$ cat config.mk
export PLATFORM = ihp-sg13g2
export DESIGN_NAME = share_encoder_3
export DESIGN_NICKNAME = d
export VERILOG_FILES = /design/src/rtl/share_encoder_3_pkg.sv /design/src/rtl/share_encoder_3_lfsr.sv /design/src/rtl/share_encoder_3.sv
export SDC_FILE = /design/constraint.sdc
export NUM_CORES = 1
export LEC_CHECK = 0
export ABC_CLOCK_PERIOD_IN_PS = 1600
export BUFFER_PORTS_ARGS = -buffer_cell sg13g2_buf_4
export CAP_MARGIN = 25
export CORE_ASPECT_RATIO = 0.7
export CORE_MARGIN = 25
export CORE_UTILIZATION = 40
export CTS_CLUSTER_DIAMETER = 50
export DETAILED_ROUTE_END_ITERATION = 8
export GPL_TIMING_DRIVEN = 1
export SKIP_CTS_REPAIR_TIMING = 1
export SLEW_MARGIN = 20
export SYNTH_ARGS = -nofsm -noshare
export SYNTH_HDL_FRONTEND = slang
export SYNTH_SLANG_ARGS = --single-unit
$ cat constraint.sdc
create_clock -name clk -period 1.6 [get_ports clk]
set_input_delay 0.24 -clock clk [delete_from_list [all_inputs] [get_ports clk]]
set_output_delay 0.24 -clock clk [all_outputs]
set_load 0.005 [all_outputs]
$ cat src/rtl/share_encoder_3_pkg.sv
// share_encoder_3_pkg: shared PRNG defaults, LFSR taps and encoder FSM state encoding
package share_encoder_3_pkg;

    localparam int LFSR_W_DEF = 32;

    // Feedback taps below the MSB for x^32+x^22+x^2+x+1 (the MSB tap is always LFSR_W-1)
    localparam int TAP_B = 21;
    localparam int TAP_C = 1;
    localparam int TAP_D = 0;

    typedef enum logic [1:0] {
        UNSEEDED = 2'd0,
        WARMUP   = 2'd1,
        READY    = 2'd2
    } state_t;

endpackage

$ cat src/rtl/share_encoder_3_lfsr.sv
// lfsr_advance: unrolled multi-step next-state function of the Fibonacci mask LFSR
module lfsr_advance
    import share_encoder_3_pkg::*;
#(
    parameter int LFSR_W = LFSR_W_DEF,
    parameter int STEPS  = 16
) (
    input  logic [LFSR_W-1:0] cur,
    output logic [LFSR_W-1:0] nxt
);

    logic [LFSR_W-1:0] s;

    // Shift in one feedback bit per step, STEPS times, all within one cycle
    always_comb begin
        s = cur;
        for (int i = 0; i < STEPS; i++)
            s = {s[LFSR_W-2:0], s[LFSR_W-1] ^ s[TAP_B] ^ s[TAP_C] ^ s[TAP_D]};
        nxt = s;
    end

endmodule

$ cat src/rtl/share_encoder_3.sv
// share_encoder_3: splits each word into three Boolean shares using fresh LFSR masks
module share_encoder_3
    import share_encoder_3_pkg::*;
#(
    parameter int WIDTH         = 8,
    parameter int LFSR_W        = LFSR_W_DEF,
    parameter int WARMUP_CYCLES = 16
) (
    input  logic               clk,
    input  logic               rst_n,
    input  logic               seed_valid,
    input  logic [LFSR_W-1:0]  seed,
    input  logic               in_valid,
    output logic               in_ready,
    input  logic [WIDTH-1:0]   in_data,
    output logic               out_valid,
    input  logic               out_ready,
    output logic [3*WIDTH-1:0] out_shares,
    output logic               seeded
);

    localparam int CW = (WARMUP_CYCLES > 1) ? $clog2(WARMUP_CYCLES) : 1;

    state_t            state;
    logic [LFSR_W-1:0] lfsr;
    logic [LFSR_W-1:0] lfsr_nxt;
    logic [CW-1:0]     cnt;
    logic [WIDTH-1:0]  m1;
    logic [WIDTH-1:0]  m2;
    logic              seed_load;
    logic              accept;

    // One shared advance block serves both warmup stepping and per-word mask consumption
    lfsr_advance #(
        .LFSR_W(LFSR_W),
        .STEPS (2 * WIDTH)
    ) u_adv (
        .cur(lfsr),
        .nxt(lfsr_nxt)
    );

    assign m1        = lfsr[WIDTH-1:0];
    assign m2        = lfsr[2*WIDTH-1:WIDTH];
    assign seed_load = seed_valid && (seed != '0);
    assign in_ready  = (state == READY) && (!out_valid || out_ready);
    assign accept    = in_valid && in_ready;
    assign seeded    = (state == READY);

    // FSM, warmup counter and PRNG state; a nonzero seed restarts warmup from any state
    always_ff @(posedge clk or negedge rst_n) begin
        if (!rst_n) begin
            state <= UNSEEDED;
            lfsr  <= '0;
            cnt   <= '0;
        end else if (seed_load) begin
            state <= WARMUP;
            lfsr  <= seed;
            cnt   <= '0;
        end else if (state == WARMUP) begin
            lfsr <= lfsr_nxt;
            cnt  <= cnt + CW'(1);
            if (cnt == CW'(WARMUP_CYCLES - 1))
                state <= READY;
        end else if (accept) begin
            lfsr <= lfsr_nxt;
        end
    end

    // Output register: data meets both masks only at the register input, shares hold under stall
    always_ff @(posedge clk or negedge rst_n) begin
        if (!rst_n) begin
            out_valid  <= 1'b0;
            out_shares <= '0;
        end else if (accept) begin
            out_valid  <= 1'b1;
            out_shares <= {m2, m1, in_data ^ m1 ^ m2};
        end else if (out_ready) begin
            out_valid <= 1'b0;
        end
    end

endmodule

Word-level counts from Yosys, hierarchy flattened

Cells that the tools add are included.

Register bits: 63
Latch bits: 0
Bits in writable memories: 0
Memory bits (read-only): 0
Bits of input ports: 45
Output and inout bits: 27
Logic and storage cells: 80
Memories: 0

Add/sub/neg operators: 1
Multiply operators: 0
Div/mod/pow operators: 0
Magnitude comparators: 0
Eq/ne operators: 3
Shifts and indexed selects: 0
Muxes and demuxes: 10
Bitwise operators: 50
Reduce and logical (&&, ||, !) cells: 11

Operators by type and width:

| kind                  | number |
|---|---|
| $mux W32              | 3 |
| $xor A1 B1 Y1         | 48 |
| $reduce_bool A32 Y1   | 1 |
| $xor A8 B8 Y8         | 2 |
| $mux W4               | 2 |
| $mux W2               | 3 |
| $reduce_bool A2 Y1    | 3 |
| $add A4 B1 Y4 const B | 1 |
| $eq A4 B4 Y1 const B  | 1 |
| $logic_and A1 B1 Y1   | 3 |
| $reduce_bool A3 Y1    | 1 |
| $eq A2 B1 Y1 const B  | 1 |
| $eq A2 B2 Y1 const B  | 1 |
| $mux W1               | 2 |
| $reduce_and A2 Y1     | 1 |
| $logic_not A1 Y1      | 1 |
| $logic_or A1 B1 Y1    | 1 |

Longest topological paths before layout

Word-level depth: 21
Depth in mapped cells: 9

Hierarchy

Synthesis repeated with hierarchy kept, for this count alone.

Cell total of the unflattened synthesis: 293
Area, all modules: 6350.4 um2

By module, submodules not included:

| module          | instances | cells an instance | area each (um2) | sequential area each (um2) |
|---|---|---|---|---|
| share_encoder_3 | 1         | 223               | 5459.5          | 3086.3 |
| lfsr_advance    | 1         | 70                | 890.9           | 0.0 |

Worst setup path before layout

Ideal clock, no wire load.

Kind: reg2reg
From: register lfsr[20]
To: register lfsr[0]
Setup time: 0.121 ns
Arrival: 1.280 ns
Setup slack: 0.199 ns
Stages on the path, launching flop included: 8
Cell sequence: dfrbpq_1 -> xnor2_1 -> xnor2_1 -> xnor2_1 -> xnor2_1 -> xor2_1 -> mux2_1 -> nand3_1

Longest elaborated chain between the ends: 20
Elaborated cells on any way between the ends: 34

RTL lines:

| element                      | RTL line                   | source |
|---|---|---|
| from (decl)                  | share_encoder_3.sv:25      | `logic [LFSR_W-1:0] lfsr;` |
| from (signal assigned)       | share_encoder_3.sv:60      | `lfsr <= lfsr_nxt;` |
| from (signal assigned)       | share_encoder_3.sv:65      | `lfsr <= lfsr_nxt;` |
| $xor A1 B1 Y1 (16 in series) | share_encoder_3_lfsr.sv:18 | `s = {s[LFSR_W-2:0], s[LFSR_W-1] ^ s[TAP_B] ^ s[TAP_C] ^ s[TAP_D]};` |
| $xor A1 B1 Y1 (*)            | share_encoder_3_lfsr.sv:18 |  |
| $mux W32                     | share_encoder_3.sv:64      | `end else if (accept) begin` |
| $mux W32 (*)                 | share_encoder_3.sv:59      | `end else if (state == WARMUP) begin` |
| $mux W32 (*)                 | share_encoder_3.sv:55      | `end else if (seed_load) begin` |

Mark *: on every way between the ends. The rest lies on a longest branch, timed or not. The select of a mux whose other input is x is not followed.
A chain may end at the register's enable or synchronous reset.

Worst setup path after layout

From: register lfsr[19]
To: register lfsr[0]

Longest elaborated chain between the ends: 19
Elaborated cells on any way between the ends: 32

RTL lines:

| element                      | RTL line |
|---|---|
| $xor A1 B1 Y1 (15 in series) | share_encoder_3_lfsr.sv:18 |
| $xor A1 B1 Y1 (*)            | share_encoder_3_lfsr.sv:18 |
| $mux W32                     | share_encoder_3.sv:64 |
| $mux W32 (*)                 | share_encoder_3.sv:59 |
| $mux W32 (*)                 | share_encoder_3.sv:55 |

Marked as above.

==> impl_metrics.csv <==
group,metric,value,unit
cts,cts_buffers,17,
placement,portBuffers,71,
critical_path,reg2regPathDepth,7,
yosys,ys_ff_latch,63,
timing,setup_violations,0,
yosys,synth_area_leaders,"dfrbpq_1 (50%), xnor2_1 (11%), mux2_1 (6.2%)",
critical_path,r2r-start,"lfsr[19]",
die,initial_core_util,0.424,
yosys,synthMuxAreaShare,0.0623,
cts,cts_sinks,63,
final_layout,diodes,0,
global_routing,grt_first_pass_wirelength,20.8,mm
yosys,synth.avg_cell_area,17.8,um2
final_layout,synthToLayoutAreaGrowth,35.2,%
drt,ant_nets,0,
timing,final.setup_skew,0.00844,ns
critical_path,r2r-end,"lfsr[0]",
power,peakVddDrop,39.6,mV
power,p_leak,455,nW
cts,htreeDepth,4,
yosys,yosysWarnings,1,
cts,clock-root-buffer,"buf_8",
critical_path,r2r_slack,0.09,ns
hold_path,hp-class,"in2reg",
placement,gp_congestion,0.529,
yosys,yosys.area.top_type,"dfrbpq_1",
timing,layout_min_cycle_time,1.51,ns
timing,worstMarginPinSlew,0.297,ns
placement,pre_cts_ws,-0.0301,ns
yosys,synth_simple_gate_area_frac,0.130,
critical_path,startpoint,"lfsr[19]",
global_routing,overflow,0,
critical_path,crit_required,1.77,ns
yosys,synth_compound_area_frac,0.106,
timing,drv_slew,0,
die,die_height,153,um
yosys,synth_nets,388,
hold_path,holdPathStages,3,
die,die_area,30300,um2
yosys,yosysTopAreaCellShare,0.505,
power,total_power,0.00872,W
die,core,14400,um2
cts,cts_tree,"built",
drt,detail_route.iter0.violations,125,
timing,drv_fanout,1,
timing,hold_viol,0,
cts,clock_latency,0.29,ns
status,violations,"fanout limit",
yosys,ys_top_cells_by_count,"dfrbpq_1 (63), xnor2_1 (45), nand2_1 (43), o21ai_1 (36), a21oi_1 (28)",
global_routing,grt_pass1_vias,2968,
status,status,"finished with violations",
timing,post-route-period-util,0.947,
critical_path,cp-endpoint,"lfsr[0]",
yosys,synth_comb_area_leader,"XOR/XNOR gates",
drt,drc_errors,0,
yosys,synthCells,343,
critical_path,end_kind,"flip-flop",
placement,dp_hpwl,11.4,mm
drt,first_pass_iters,4,
yosys,ys_seq_area_frac,0.505,
global_routing,grtUsageTotal,0.0629,
critical_path,crit_type,"reg2reg",
global_routing,grt_max_degree,17,
yosys,yosysMostFrequentCell,"dfrbpq_1",
power,powerDensity,1050,nW/um2
drt,wire_per_inst,29.3,um
critical_path,critical_path_peak_fanout,3,
critical_path,arrival,1.68,ns
global_routing,antenna_found_initial,0,
critical_path,critPathLaunchType,"flip-flop",
drt,wirelength,13.9,mm
die,boundaryPins,72,
cts,clk_pin_slew_worst_paths,0.03,ns
timing,layout_setup_ws,0.0853,ns
drt,via_count,2778,
timing,fmax,660,MHz
run,drv_cap,0,
timing,rsz0062_at_grt,"no",
cts,ctsLongestPathBuffers,2,
drt,vias_per_cell,5.85,
final_layout,drive_gt1_frac,0.213,
final_layout,nNetsFinal,521,
yosys,ys_types,23,
yosys,synthesis.area,6110,um2
die,nWellTaps,0,
yosys,synthXorXnorAreaFrac,0.166,
timing,slew_headroom,0.882,
die,rows,26,
yosys,ys_dominant_reg_cell,"dfrbpq_1",
die,fp.dieW,198,um
==> sequential cells by signal (all words and copies together), names as in the netlist <==
signal,count
out_shares,24
lfsr,32
cnt,4
out_valid,1
state,2
==> per-layer routing <==
metal,vias up,global-route usage,wire length [um]
Metal5,-,0,0
Metal1,1472,-,-
Metal3,50,0.118,7220
Metal2,1256,0.132,6390
Metal4,0,0.00204,323
==> report_power, final <==
group	switching, W	internal, W
combinational	0.00181	0.00194
sequential	0.000237	0.00268
clock	0.000553	0.00149
total	0.00260	0.00611
==> cell usage in the layout (no fill, tap or decap) <==
| cell | count |
|---|---|
| dfrbpq_1 | 63 |
| nor2b_1 | 1 |
| or3_1 | 1 |
| nand4_1 | 2 |
| nand3_1 | 7 |
| and3_1 | 1 |
| buf_16 | 16 |
| nand2_1 | 43 |
| a21oi_1 | 28 |
| buf_1 | 48 |
| xnor2_1 | 45 |
| buf_8 | 3 |
| nor4_1 | 8 |
| o21ai_1 | 36 |
| a21o_1 | 2 |
| and2_1 | 19 |
| nor2_1 | 10 |
| nand2b_1 | 2 |
| inv_1 | 7 |
| buf_2 | 6 |
| xor2_1 | 25 |
| buf_4 | 76 |
| mux2_1 | 21 |
| nand3b_1 | 1 |
| a22oi_1 | 4 |
==> area by class of cell <==
| type | count | area (um2) |
|---|---|---|
| clock inverter | 1 | 5.44 |
| multi-input combinational | 256 | 2840 |
| sequential | 63 | 3090 |
| timing repair buffer | 132 | 1550 |
| inverter | 6 | 32.7 |
| clock buffer | 17 | 749 |
| fill | 765 | 6170 |
==> metrics by stage <==
| step | setup TNS [ns] | instances | util | hold slack, ns | area, um2 |
|---|---|---|---|---|---|
| after floorplan | 0 | 343 | - | 0.270 | 6110 |
| after global placement | -0.0560 | 453 | 0.518 | 0.276 | 7480 |
| after detailed placement | -0.119 | 453 | 0.518 | 0.279 | 7480 |
| after CTS | 0 | 471 | 0.571 | 0.0971 | 8240 |
| after global routing | 0 | 475 | 0.573 | 0.107 | 8270 |
| final | 0 | 475 | 0.573 | 0.113 | 8270 |
==> critical path, stage by stage (launching register included) <==
cell	delay [ns]
dfrbpq_1	0.22
xnor2_1	0.20
xor2_1	0.16
xnor2_1	0.17
xnor2_1	0.16
xor2_1	0.23
mux2_1	0.21
nand3_1	0.04
==> how the worst min path moves through the flow <==
stage | from | end
CTS | seed[26] | lfsr[26]
floorplan | out_shares[0] | out_shares[0]
global placement | out_shares[3] | out_shares[3]
finish | seed[26] | lfsr[26]
detailed placement | out_shares[7] | out_shares[7]
global route | seed[19] | lfsr[19]
==> cells by family (layout without fill, tap and decap cells) <==
kind of cell	Yosys count	count (layout)
AND/OR/NAND/NOR	95	95
XOR/XNOR	70	70
multiplexers	21	21
AO/OA/AOI/OAI	70	70
flip-flops	63	63
buffers and inverters	24	156
(Power assumes the default switching activity.)
